`config.mk`:
```
export PLATFORM = asap7
export DESIGN_NAME = response_router
export DESIGN_NICKNAME = d
export VERILOG_FILES = /design/src/rtl/response_router_pkg.sv /design/src/rtl/response_router_resp_fifo.sv /design/src/rtl/response_router.sv
export SDC_FILE = /design/constraint.sdc
export NUM_CORES = 1
export LEC_CHECK = 0
export BUFFER_PORTS_ARGS = -buffer_cell BUFx3_ASAP7_75t_R
export CELL_PAD_IN_SITES_DETAIL_PLACEMENT = 1
export CELL_PAD_IN_SITES_GLOBAL_PLACEMENT = 2
export CORE_ASPECT_RATIO = 1.4
export CORE_UTILIZATION = 43
export CORNER = TC
export CTS_CLUSTER_DIAMETER = 8
export DETAILED_ROUTE_END_ITERATION = 10
export PLACE_DENSITY = 0.9
export SLEW_MARGIN = 10
export SYNTH_ARGS = -nofsm -noshare
export SYNTH_HDL_FRONTEND = slang
export SYNTH_HIERARCHICAL = 1
export SYNTH_MINIMUM_KEEP_SIZE = 0
export SYNTH_SLANG_ARGS = --single-unit
```
`constraint.sdc`:
```
# times in ps, capacitances in fF
create_clock -name clk -period 614 [get_ports clk]
set_input_delay 30.7 -clock clk [delete_from_list [all_inputs] [get_ports clk]]
set_output_delay 30.7 -clock clk [all_outputs]
set_load 10 [all_outputs]
```
`src/rtl/response_router_pkg.sv`:
```
// response_router_pkg: shared widths, port encoding and entry types for the response return path
package response_router_pkg;
    localparam int DATA_WIDTH = 8;
    localparam int ID_WIDTH = 3;
    localparam int RESP_FIFO_DEPTH = 4;
    localparam logic PORT_1 = 1'b0;
    localparam logic PORT_2 = 1'b1;
    typedef struct packed {
        logic [DATA_WIDTH-1:0] data;
        logic [ID_WIDTH-1:0]   id;
    } resp_t;
endpackage

```
`src/rtl/response_router_resp_fifo.sv`:
```
// resp_fifo: first-word-fall-through FIFO with wrap-bit pointers, head forced to zero when empty
module resp_fifo #(
    parameter int WIDTH = 11,
    parameter int DEPTH = 4
) (
    input  logic                       clk,
    input  logic                       reset,
    input  logic                       push,
    input  logic [WIDTH-1:0]           din,
    input  logic                       pop,
    output logic [WIDTH-1:0]           dout,
    output logic                       full,
    output logic                       empty,
    output logic [$clog2(DEPTH):0]     count
);
    localparam int AW = $clog2(DEPTH);
    logic [WIDTH-1:0] mem [DEPTH];
    logic [AW:0]      wr_ptr, rd_ptr;
    assign full  = (wr_ptr[AW] != rd_ptr[AW]) && (wr_ptr[AW-1:0] == rd_ptr[AW-1:0]);
    assign empty = wr_ptr == rd_ptr;
    assign count = wr_ptr - rd_ptr;
    assign dout  = empty ? '0 : mem[rd_ptr[AW-1:0]];
    // push drops silently when full; pop is ignored when empty
    always_ff @(posedge clk) begin
        if (reset) begin
            wr_ptr <= '0;
            rd_ptr <= '0;
        end else begin
            if (push && !full) begin
                mem[wr_ptr[AW-1:0]] <= din;
                wr_ptr <= wr_ptr + (AW+1)'(1);
            end
            if (pop && !empty) rd_ptr <= rd_ptr + (AW+1)'(1);
        end
    end
endmodule

```
`src/rtl/response_router.sv`:
```
// response_router: steers resource responses to the issuing port, tracks credits and flags protocol errors
module response_router
    import response_router_pkg::*;
#(
    parameter int FIFO_DEPTH = RESP_FIFO_DEPTH
) (
    input  logic                  clk,
    input  logic                  reset,
    input  logic                  in_issue_valid,
    input  logic                  in_issue_choice,
    input  logic [ID_WIDTH-1:0]   in_issue_id,
    input  logic [DATA_WIDTH-1:0] in_data,
    input  logic [ID_WIDTH-1:0]   in_id,
    input  logic                  in_valid,
    output logic                  out_block_1,
    output logic                  out_block_2,
    output logic [DATA_WIDTH-1:0] out_data_1,
    output logic [ID_WIDTH-1:0]   out_id_1,
    output logic                  out_valid_1,
    input  logic                  in_ready_1,
    output logic [DATA_WIDTH-1:0] out_data_2,
    output logic [ID_WIDTH-1:0]   out_id_2,
    output logic                  out_valid_2,
    input  logic                  in_ready_2,
    output logic                  out_error
);
    localparam int CW = $clog2(FIFO_DEPTH) + 1;
    localparam logic [CW-1:0] FULL_CREDITS = CW'(FIFO_DEPTH);
    logic [2**ID_WIDTH-1:0] src_valid, src_port;
    logic [CW-1:0] reserved_1, reserved_2, reserved_1_next, reserved_2_next;
    logic [CW-1:0] unused_count_1, unused_count_2;
    logic hit, push_1, push_2, pop_1, pop_2, issue_1, issue_2;
    logic full_1, full_2, empty_1, empty_2, err_next;
    resp_t incoming, head_1, head_2;

    function automatic logic [CW-1:0] credit_next(input logic [CW-1:0] r, input logic inc, input logic dec);
        return (inc && !dec && r != FULL_CREDITS) ? r + CW'(1) :
               (dec && !inc && r != '0)           ? r - CW'(1) : r;
    endfunction

    // decode routing, pops, issues, next credits and the error condition
    always_comb begin
        hit             = in_valid && src_valid[in_id];
        push_1          = hit && src_port[in_id] == PORT_1;
        push_2          = hit && src_port[in_id] == PORT_2;
        pop_1           = !empty_1 && in_ready_1;
        pop_2           = !empty_2 && in_ready_2;
        issue_1         = in_issue_valid && in_issue_choice == PORT_1;
        issue_2         = in_issue_valid && in_issue_choice == PORT_2;
        reserved_1_next = credit_next(reserved_1, issue_1, pop_1);
        reserved_2_next = credit_next(reserved_2, issue_2, pop_2);
        incoming        = '{data: in_data, id: in_id};
        err_next        = (in_valid && !src_valid[in_id]) ||
                          (issue_1 && out_block_1) || (issue_2 && out_block_2) ||
                          (in_issue_valid && src_valid[in_issue_id] && !(hit && in_id == in_issue_id)) ||
                          (push_1 && full_1) || (push_2 && full_2);
    end

    // source table: a response frees its entry, then a same-cycle issue rewrites it
    always_ff @(posedge clk) begin
        if (reset) begin
            src_valid <= '0;
            src_port  <= '0;
        end else begin
            if (hit) src_valid[in_id] <= 1'b0;
            if (in_issue_valid) begin
                src_valid[in_issue_id] <= 1'b1;
                src_port[in_issue_id]  <= in_issue_choice;
            end
        end
    end

    // credits, block flags from next-state credits, and the registered error pulse
    always_ff @(posedge clk) begin
        if (reset) begin
            reserved_1  <= '0;
            reserved_2  <= '0;
            out_block_1 <= 1'b0;
            out_block_2 <= 1'b0;
            out_error   <= 1'b0;
        end else begin
            reserved_1  <= reserved_1_next;
            reserved_2  <= reserved_2_next;
            out_block_1 <= reserved_1_next == FULL_CREDITS;
            out_block_2 <= reserved_2_next == FULL_CREDITS;
            out_error   <= err_next;
        end
    end

    resp_fifo #(.WIDTH($bits(resp_t)), .DEPTH(FIFO_DEPTH)) u_fifo_1 (
        .clk(clk), .reset(reset), .push(push_1), .din(incoming), .pop(pop_1),
        .dout(head_1), .full(full_1), .empty(empty_1), .count(unused_count_1)
    );

    resp_fifo #(.WIDTH($bits(resp_t)), .DEPTH(FIFO_DEPTH)) u_fifo_2 (
        .clk(clk), .reset(reset), .push(push_2), .din(incoming), .pop(pop_2),
        .dout(head_2), .full(full_2), .empty(empty_2), .count(unused_count_2)
    );

    assign out_valid_1 = !empty_1;
    assign out_data_1  = head_1.data;
    assign out_id_1    = head_1.id;
    assign out_valid_2 = !empty_2;
    assign out_data_2  = head_2.data;
    assign out_id_2    = head_2.id;
endmodule
```
==> Yosys cells after proc, flatten, opt, wreduce, memory -nomap -nowiden <==
Memories as Yosys holds them, arrays and structs flattened. A register that Yosys moved wholly into a read port is not among the register bits.
Index checks and enable logic that the tools add are counted.
{ "classes": {"reduce_logical": 48, "order_cmp": 4, "eq_ne": 11, "n_bitwise": 5, "n_mux": 30, "add_sub_neg": 8} }
{ "op_table": {"columns": ["operator", "count"], "rows": [
  ["1-bit logical AND", 31],
  ["8-bit two-way mux", 3],
  ["11-bit two-way mux", 2],
  ["3-bit by 1-bit adder with 3-bit output, second input constant", 6],
  ["3-bit two-way mux", 4],
  ["1-bit two-way mux", 11],
  ["1-bit zero test", 10],
  ["1-bit binary-select mux with 3-bit select", 3],
  ["3-bit == test", 3],
  ["8-bit bitwise AND", 1],
  ["8-bit bitwise mux", 1],
  ["3-bit by 4-bit less-than comparator with 1-bit output, second input constant", 2],
  ["2-bit two-way mux", 4],
  ["8-bit NOT", 1],
  ["8-bit bitwise OR", 1],
  ["1-bit demux with 3-bit select", 2],
  ["3-bit == test, second input constant", 2],
  ["3-bit by 1-bit >= comparator with 1-bit output, second input constant", 2],
  ["3-bit inequality test, second input constant", 2],
  ["3-bit nonzero test", 2],
  ["3-bit by 1-bit subtractor with 3-bit output, second input constant", 2],
  ["1-bit logical OR", 5],
  ["2-bit == test", 2],
  ["1-bit inequality test", 2],
  ["1-bit NOT", 2]
]} }
{ "totals": {"output_inout_bits": 27, "wordCells": 119, "in_bits": 21, "ramBits": 88, "register_bits": 37, "mem_count": 2} }
{ "mem_list": {"columns": ["name", "words", "word_bits", "read_ports", "rd_ports_with_merged_regs", "wr", "line_no", "rtl"], "rows": [
  ["u_fifo_1.mem", 4, 11, 1, 1, 1, "response_router_resp_fifo.sv:17", "logic [WIDTH-1:0] mem [DEPTH];"],
  ["u_fifo_2.mem", 4, 11, 1, 1, 1, "response_router_resp_fifo.sv:17", null]
]} }

==> Logic depth before layout (Yosys ltp) <==
Gate-level depths: netlist (run 1).
{ "logic_depth": {"depth_word": 10, "depth_mapped": 11, "ltp_nobuf": 10} }

==> By module <==
The synthesis (run 1) kept the hierarchy.
{ "by_module_without_submodules": {"columns": ["module", "instances", "cells_each", "area_per_inst_um2"], "rows": [
  ["resp_fifo", 2, 312, 38.579],
  ["response_router", 1, 207, 24.976]
]} }

==> Worst setup path before layout (run 1) <==
No wires, ideal clock.
{ "synth_timing": {"path_kind": "register to register", "start": "register u_fifo_1.wr_ptr[0]", "end": "register reserved_1[0]", "setup_slack_ps": 239.5, "path_buffers": 1, "path_stages_with_launch": 12, "arrival_time_ps": 368.8, "t_required_ps": 608.3, "cell_sequence": "DFFHQNx1 BUFx6f XNOR2x1 INVx4 OR3x2 INVx2 INVx1 AND2x2 AND2x2 OR2x2 OA211x2 OA21x2"} }
{ "synth_via": {"elab_chain_cells": 7, "word_cells_on_any_way": 10} }
{ "synth_rtl": {"columns": ["item", "line_no", "rtl"], "rows": [
  ["start: declaration", "response_router_resp_fifo.sv:18", "logic [AW:0] wr_ptr, rd_ptr;"],
  ["start signal: assignment", "response_router_resp_fifo.sv:31", "wr_ptr <= wr_ptr + (AW+1)'(1);"],
  ["3-bit == test (*)", "response_router_resp_fifo.sv:20", "assign empty = wr_ptr == rd_ptr;"],
  ["named net empty_1", "response_router.sv:33", "logic full_1, full_2, empty_1, empty_2, err_next;"],
  ["1-bit zero test (*)", null, null],
  ["named net out_valid_1", "response_router.sv:19", "output logic out_valid_1,"],
  ["1-bit logical AND (*)", "response_router.sv:46", "pop_1 = !empty_1 && in_ready_1;"],
  ["named net pop_1", "response_router.sv:32", "logic hit, push_1, push_2, pop_1, pop_2, issue_1, issue_2;"],
  ["1-bit logical AND / 1-bit zero test (equally long branches)", "response_router.sv:38, response_router.sv:37", null],
  ["1-bit logical AND (on tied branches)", "response_router.sv:38, response_router.sv:37", null],
  ["3-bit two-way mux / 1-bit logical AND (equally long branches)", "response_router.sv:38, response_router.sv:37", null],
  ["3-bit two-way mux (*)", "response_router.sv:37", "return (inc && !dec && r != FULL_CREDITS) ? r + CW'(1) :"],
  ["end signal: assignment", "response_router.sv:82", "reserved_1 <= reserved_1_next;"],
  ["end: declaration", "response_router.sv:30", "logic [CW-1:0] reserved_1, reserved_2, reserved_1_next, reserved_2_next;"]
]} }
The timed path passes the listed nets; every way through them passes the cells marked *.
A chain may end at the register's enable or synchronous reset.

==> Worst setup path after layout (run 1) <==
{ "layout_timing": {"start": "register src_valid[7]", "end": "memory u_fifo_1.mem[2][7]"} }
{ "layout_via": {"elab_chain_cells": 8} }
{ "layout_rtl": {"columns": ["item", "line_no", "rtl"], "rows": [
  ["start: declaration", "response_router.sv:29", "logic [2**ID_WIDTH-1:0] src_valid, src_port;"],
  ["start signal: assignment", "response_router.sv:62", "src_valid <= '0;"],
  ["start signal: indexed assignment", "response_router.sv:65", "if (hit) src_valid[in_id] <= 1'b0;"],
  ["start signal: indexed assignment", "response_router.sv:67", "src_valid[in_issue_id] <= 1'b1;"],
  ["1-bit binary-select mux with 3-bit select", "response_router.sv:43", "hit = in_valid && src_valid[in_id];"],
  ["1-bit two-way mux (implied by the code)", "response_router.sv:43", null],
  ["1-bit logical AND", "response_router.sv:43", null],
  ["1-bit logical AND", "response_router.sv:44", "push_1 = hit && src_port[in_id] == PORT_1;"],
  ["named net push_1", "response_router.sv:32", null],
  ["1-bit logical AND", "response_router_resp_fifo.sv:29", "if (push && !full) begin"],
  ["1-bit two-way mux", "response_router_resp_fifo.sv:29", null],
  ["1-bit two-way mux", "response_router_resp_fifo.sv:25", "if (reset) begin"],
  ["1-bit two-way mux (implied by the code)", "response_router_resp_fifo.sv:30", "mem[wr_ptr[AW-1:0]] <= din;"],
  ["end: declaration", "response_router_resp_fifo.sv:17", null]
]} }
The timed path passes the listed nets, and every way through them passes these cells. The select of a mux whose other input is x is not followed.

==> results of run 1 <==
==> per-layer routing <==
| layer | GRT usage | part of all wire | vias to the layer above | routed length [µm] |
|---|---|---|---|---|
| M7 | 0 | 0 | - | 0 |
| M6 | 0 | 0 | 0 | 0 |
| M5 | 0.02195 | 0.019 | 0 | 42 |
| M4 | 0.02296 | 0.041 | 38 | 91 |
| M3 | 0.2065 | 0.56 | 216 | 1229 |
| M2 | 0.1850 | 0.38 | 3838 | 839 |
| M1 | - | - | 2851 | - |
==> final cells by class <==
| class | count | area, µm² |
|---|---|---|
| fill | 1553 | 119.0 |
| multi-input combinational | 502 | 51.66 |
| sequential | 129 | 37.62 |
| timing repair buffer | 79 | 6.488 |
| inverter | 134 | 6.007 |
| clock buffer | 26 | 4.870 |
| tap | 132 | 3.849 |
| clock inverter | 6 | 0.4666 |
==> stage by stage <==
stage	power, mW	worst slack, ps	hold slack [ps]	instances	util
final	0.6327	215.4	3.687	1008	0.4824
after global placement	0.3676	184.5	64.05	947	0.4500
after CTS	0.6351	212.0	0.4115	1007	0.4821
after global routing	0.6481	197.5	0.3566	1008	0.4824
after detailed placement	0.3687	173.4	63.19	947	0.4500
after floorplan	0.3568	240.6	26.39	823	-
==> power groups by stage <==
stage	Clock [mW]	Combinational (mW)	Sequential (mW)
floorplan	0	0.0643	0.292
global placement	0	0.0735	0.294
detailed placement	0	0.0744	0.294
CTS	0.270	0.0780	0.287
global route	0.279	0.0817	0.287
finish	0.268	0.0780	0.287
==> path summary, 6_finish.rpt <==
| check | cells past startpoint | to |
|---|---|---|
| min | 4 | u_fifo_2/rd_ptr[1]$_SDFFE_PP0P_ |
| min reg2reg | 1 | src_valid[0]$_SDFF_PP0_ |
| max reg2reg | 8 | u_fifo_1/mem[2][7]$_DFFE_PP_ |
| max | 8 | u_fifo_1/mem[2][7]$_DFFE_PP_ |
==> sequential cells by signal, summed over array words and instances, names as in the netlist, 3 cells and up, named ones only <==
| signal | flops |
|---|---|
| u_fifo_2/wr_ptr | 3 |
| u_fifo_2/mem | 44 |
| reserved_1 | 3 |
| src_valid | 8 |
| reserved_2 | 3 |
| u_fifo_1/mem | 44 |
| u_fifo_1/wr_ptr | 3 |
| u_fifo_2/rd_ptr | 3 |
| src_port | 8 |
| u_fifo_1/rd_ptr | 3 |
==> worst max-delay path, stage by stage (launching register included) <==
cell and delay, ps:
DFFHQNx1 62, AND2x2 29, AO211x2 22, AND5x1 26, AOI21x1 31, AND3x1 48, AND4x1 74, NAND2x1 54
OA21x2 42
==> cells in the final DEF (no fill, tap or decap), types with 6 or more instances in the layout <==
| cell | instances |
|---|---|
| DFFHQNx1 | 129 |
| INVx1 | 128 |
| AND3x1 | 80 |
| NAND2x1 | 71 |
| OA211x2 | 67 |
| AO21x2 | 56 |
| AO21x1 | 51 |
| BUFx3 | 50 |
| OA21x2 | 34 |
| BUFx2 | 32 |
| AOI21x1 | 29 |
| BUFx10 | 19 |
| OR3x1 | 18 |
| AND2x2 | 17 |
| AND4x1 | 11 |
| OR4x1 | 9 |
| XNOR2x2 | 9 |
| NOR2x1 | 8 |
| XOR2x2 | 8 |
| OR2x2 | 6 |
==> what timing repair did <==
item	4_1_cts	5_1_grt
hold endpoints to repair	94	3
endpoints found under the setup margin	0	0
hold buffers	28	1
==> results by group, run 1 <==
Status
  – Status: completed

Setup path
  – RR Startpoint: src_valid[7]$_SDFF_PP0_
  – Crit-path max FO: 12
  – Worst EP arrival: between 400 and 500 ps
  – CP required: approximately 690 ps
  – Reg2Reg Setup Slack: between 200 and 250 ps
  – Critical Path Source Type: register
  – Critical path type: reg -> reg
  – CP Capture Type: register
  – Worst Setup SP: src_valid[7]$_SDFF_PP0_

Synth
  – Ys Warns: 34
  – Mapped Area: approximately 100 µm²
  – Synth Instances: between 800 and 900
  – Syn Area/Cell: between 0.1 and 0.15 µm²
  – Mapped Nets: 844

Finish
  – Fin nets: between 800 and 900
  – Diodes inserted: 0
  – Layout cell share with drive strength beyond 1: 0.3733
  – P&R area growth vs syn: 9.702%
  – Post-route cell area: 111.0 µm²

Die
  – I/O Pins: 48
  – Initial Utilization: 0.4398
  – Placement row count: 66
  – CORE AREA: 230.0 µm²
  – Die Area: 301.4 µm²
  – Die Y: 20.15 µm
  – Width of the die: approximately 15 µm

Clocking
  – Root Driver: BUFx4
  – # H-tree levels: 4
  – Clock latency on the worst-skew pair: 85 ps
  – Post-CTS setup buffer count: 0
  – Clock Pin Slew Worst Setup and Hold Paths: approximately 14 ps
  – CTS Sinks: between 100 and 150
  – Clk buf depth: 2
  – Post_cts resized: 0
  – Num CTS Buffers: 17
  – CTS tree: done

Power
  – Clock Power Share: 0.424
  – Max VDD drop: between 0.0015 and 0.002 V
  – Comb power frac: 0.123
  – Sw Pwr: roughly 0.15 mW
  – Sw Ratio: 0.2355
  – Reg power frac: 0.453
  – Pint: between 0.4 and 0.5 mW
  – P per Cell Area: 5702 mW/mm²
  – Leak pwr: ~110 nW

Placement
  – PortBufs: 47
  – Placed Instance Area: slightly above 100 µm²
  – DP HPWL: ~1.5 mm
  – Routability cong.: between 0.5 and 0.6

Global route
  – Number of global-route vias before repair: just over 7000
  – First-pass GRT wire length: ~3.5 mm
  – Total grt overflow: 0
  – GRT Overall Usage: 0.09080
  – Largest net degree at the start of global routing: 52

STA
  – Worst slew pin tran: between 200 and 250 ps
  – Final Hold Viols: 0
  – Setup repair after global routing missed its margin: no
  – Setup_tns: 0 ps
  – Max-slew violation count: 0
  – Fin crit period: roughly 400 ps
  – Fmax: about 2500 MHz
  – Tcrit/Tclk final: 0.6491
  – Setup violations, final: 0
  – Clk_skew: 5.273 ps
  – Relative slew slack: 0.3023

Detailed routing
  – Via Count: about 6900
  – Routed WL: 2.202 mm
  – # DRC: 0
  – Iter 0 DRT Violations: 119
  – Avg WL per Cell: between 2 and 2.5 µm
  – Post-DRT Antenna Nets: 0
  – Total iterations of the first detailed-routing run: 3
  – Via density: slightly below 7

Min path
  – Hold path start: reset
  – HP Class: in -> reg

Flow run
  – # Max-Cap Violations: 0
Note: power is estimated with default switching activity, not from simulation.
==> run 2, diff against run 1 <==
Settings changed: ABC_AREA from default to 1, CORE_UTILIZATION 43 to 41, PLACE_DENSITY 0.9 to 0.85.
Clock period 614 ps to 369 ps, I/O delays scaled along.
==> run 2 against run 1 <==
Clock skew up 1.0 ps. Critical endpoint is now out_data_2[1]. Area after synthesis grew 22%. Setup slack got worse by 200 ps. Worst hold slack lost 0.73 ps. Via count up 12%. Sequential cell count is the same. Total power rose by 85%. Critical path depth shrank 2.
==> results by group, run 2 <==
Finish
  – Fin nets: 1056 (+19%)
  – Diodes inserted: 0 (unchanged)
  – Area of the multi-input gates: 69.23 µm² (+34%)
  – Highest-count cells in the layout ignoring fill and taps: INVx1 (146), DFFHQNx1 (129), NAND2x1 (128)
  – Final Non-Filler Cells: 1198 (+19%)
  – Layout cell share with drive strength beyond 1: 0.3311 (-0.04218)
  – Layout fillers: 1947 (+25%)
  – Post-route cell area: 136.1 µm² (+23%)
  – Reg area: 37.62 µm² (unchanged)
  – P&R area growth vs syn: 10.11%
  – Commonest non-fill, non-tap cell in the layout: INVx1
  – Final core utilization: 0.4594 (-0.02305)

Setup path
  – Worst EP arrival: 332 ps (-144 ps)
  – CP Capture Type: output port
  – Critical path type: reg -> out
  – CP peak stage delay: 73 ps (about the same)
  – Critical-path cell list: XOR2x2 -> NOR2x2 -> NAND2x1 -> BUFx3 -> OA21x2 -> BUFx3
  – Most frequent cell on the critical path: BUFx3
  – CP delay by family, top: flip-flops
  – Critical Path Source Type: register
  – CP required: 351 ps (-341 ps)
  – Cells on worst reg2reg path: 12 (+4)
  – Crit-path max FO: 13 (+1)
  – CP max stage cell: DFFHQNx1
  – Worst path depth: 6 (-2)
  – WP buf/inv: 2 (+2)

Placement
  – Cells after DPL: 1126 (+19%)
  – Placed Instance Area: 126.1 µm² (+22%)
  – Routability cong.: 0.5364 (-2.3%)
  – PortBufs: 47 (unchanged)
  – DP HPWL: 1.747 mm (+16%)

Clocking
  – CTS Sinks: 129 (unchanged)
  – Clk buf depth: 2 (unchanged)
  – Post-CTS setup buffer count: 0 (unchanged)
  – # H-tree levels: 4 (unchanged)
  – Root Driver: BUFx4
  – Num CTS Buffers: 17 (unchanged)
  – Clock Pin Slew Worst Setup and Hold Paths: 15 ps (about the same)
  – CTS tree: done
  – Clock latency on the worst-skew pair: 86 ps (+2 ps)

STA
  – Fmax: about 2900 MHz
  – Fin crit period: around 350 ps
  – Setup_tns: 0 ps (unchanged)
  – Tcrit/Tclk final: 0.9501
  – Relative slew slack: 0.5266 (+0.2243)
  – Worst slew pin tran: 151.5 ps (-71.78 ps)
  – Setup violations, final: 0 (unchanged)
  – Setup repair after global routing missed its margin: no
  – Hold slack: 2.953 ps (-0.7333 ps)
  – Max-slew violation count: 0 (unchanged)
  – Clk_skew: 6.316 ps (+1.043 ps)
  – Final Hold Viols: 0 (unchanged)

Flow run
  – # Max-Cap Violations: 0 (unchanged)

Detailed routing
  – Total iterations of the first detailed-routing run: 3 (unchanged)
  – Via Count: 7744 (+12%)
  – # DRC: 0 (unchanged)
  – Post-DRT Antenna Nets: 0 (unchanged)
  – Routed WL: 2.412 mm (+9.5%)
  – Avg WL per Cell: 2.013 µm (-7.8%)
  – Via density: 6.464 (-6.2%)
  – Iter 0 DRT Violations: 104 (-13%)

Die
  – Placement row count: 75 (+14%)
  – I/O Pins: 48 (unchanged)
  – Die Area: 376.0 µm² (+25%)
  – CORE AREA: 296.3 µm² (+29%)
  – Width of the die: 16.68 µm (+11%)
  – Initial Utilization: 0.4172 (-0.02255)
  – Die Y: 22.55 µm (+12%)

Global route
  – First-pass GRT wire length: 3.913 mm (+11%)
  – GRT Overall Usage: 0.08145 (-0.009355)
  – Total grt overflow: 0 (unchanged)
  – Largest net degree at the start of global routing: 34 (-35%)
  – Number of global-route vias before repair: 7816 (+11%)

Synth
  – Mapped Nets: 998 (+18%)
  – Ys Warns: 34 (unchanged)
  – Mapped Area: 123.6 µm² (+22%)
  – Synth Instances: 977 (+19%)
  – Syn Area/Cell: 0.1265 µm² (+3.0%)

Min path
  – Worst hold stages: 5 (+1)
  – HP Class: in -> reg

Power
  – Leak pwr: 134.3 nW (+20%)
  – Max VDD drop: 0.003351 V (+91%)
  – P per Cell Area: 8605 mW/mm² (+51%)

Status
  – Status: completed
## run 2: changes by cell type in the layout (fill, tap and decap cells not counted), sizes merged, moves of 18 or more
cell,delta
INV,+18
OA211,-59
NAND3,+89
NAND2,+68
AO21,-101
BUF,+47
OA21,+84
AND3,-70
OAI21,+107
NOR2,+40
## run 2: tightest hold or removal path: stages
cell     delay, ps
BUFx2           13
BUFx3           15
AND2x4          21
AO21x1          20
AOI21x1         11
## run 2: power by group
part	internal (mW)	switching [mW]	total (mW)
sequential	0.444	0.00697	0.451
combinational	0.0625	0.0793	0.142
clock	0.397	0.182	0.579
total	0.903	0.268	1.17
## run 2: final timing paths
kind | to | slack, ps | startpoint
setup / recovery | out_data_2[1] | 18 | u_fifo_2/rd_ptr[0]$_SDFFE_PP0P_
hold reg to reg | u_fifo_1/mem[1][2]$_DFFE_PP_ | 62 | u_fifo_1/mem[1][2]$_DFFE_PP_
hold / removal | u_fifo_2/rd_ptr[1]$_SDFFE_PP0P_ | 3 | in_ready_2
setup reg to reg | u_fifo_1/mem[3][5]$_DFFE_PP_ | 31 | src_valid[2]$_SDFF_PP0_
## run 2: layer usage
| layer | global-route usage | share of wire | routed length (µm) | vias to the layer above |
|---|---|---|---|---|
| M5 | 0.01628 | 0.015 | 35 | 0 |
| M4 | 0.01728 | 0.036 | 86 | 34 |
| M1 | - | - | - | 3215 |
| M3 | 0.1849 | 0.56 | 1345 | 165 |
| M6 | 0 | 0 | 0 | 0 |
| M2 | 0.1725 | 0.39 | 945 | 4330 |
| M7 | 0 | 0 | 0 | - |
## run 2: per-stage QoR
| stage | setup WS [ps] | total power [mW] |
|---|---|---|
| 4_1_cts | 6.011 | 1.179 |
| 6_report | 18.41 | 1.171 |
| 3_5_place_dp | 6.667 | 0.5999 |
| 2_1_floorplan | 4.475 | 0.5876 |
| 5_1_grt | 4.343 | 1.197 |
| 3_3_place_gp | 11.66 | 0.5988 |
## run 2: area by class of cell
type,count,share of cell area
inverters,154,0.05098
repair buffers,124,0.07968
clock inverters,4,0.002570
multi-input cells,609,0.5085
flip-flops and latches,129,0.2763
clock buffers,28,0.04980
well taps,150,0.03213
## run 2: timing repair
action                                 4_1_cts  5_1_grt
gates resized for setup                      0        2
setup endpoints to repair                    0       22
hold buffers                                40        0
endpoints found under the hold margin      107        0
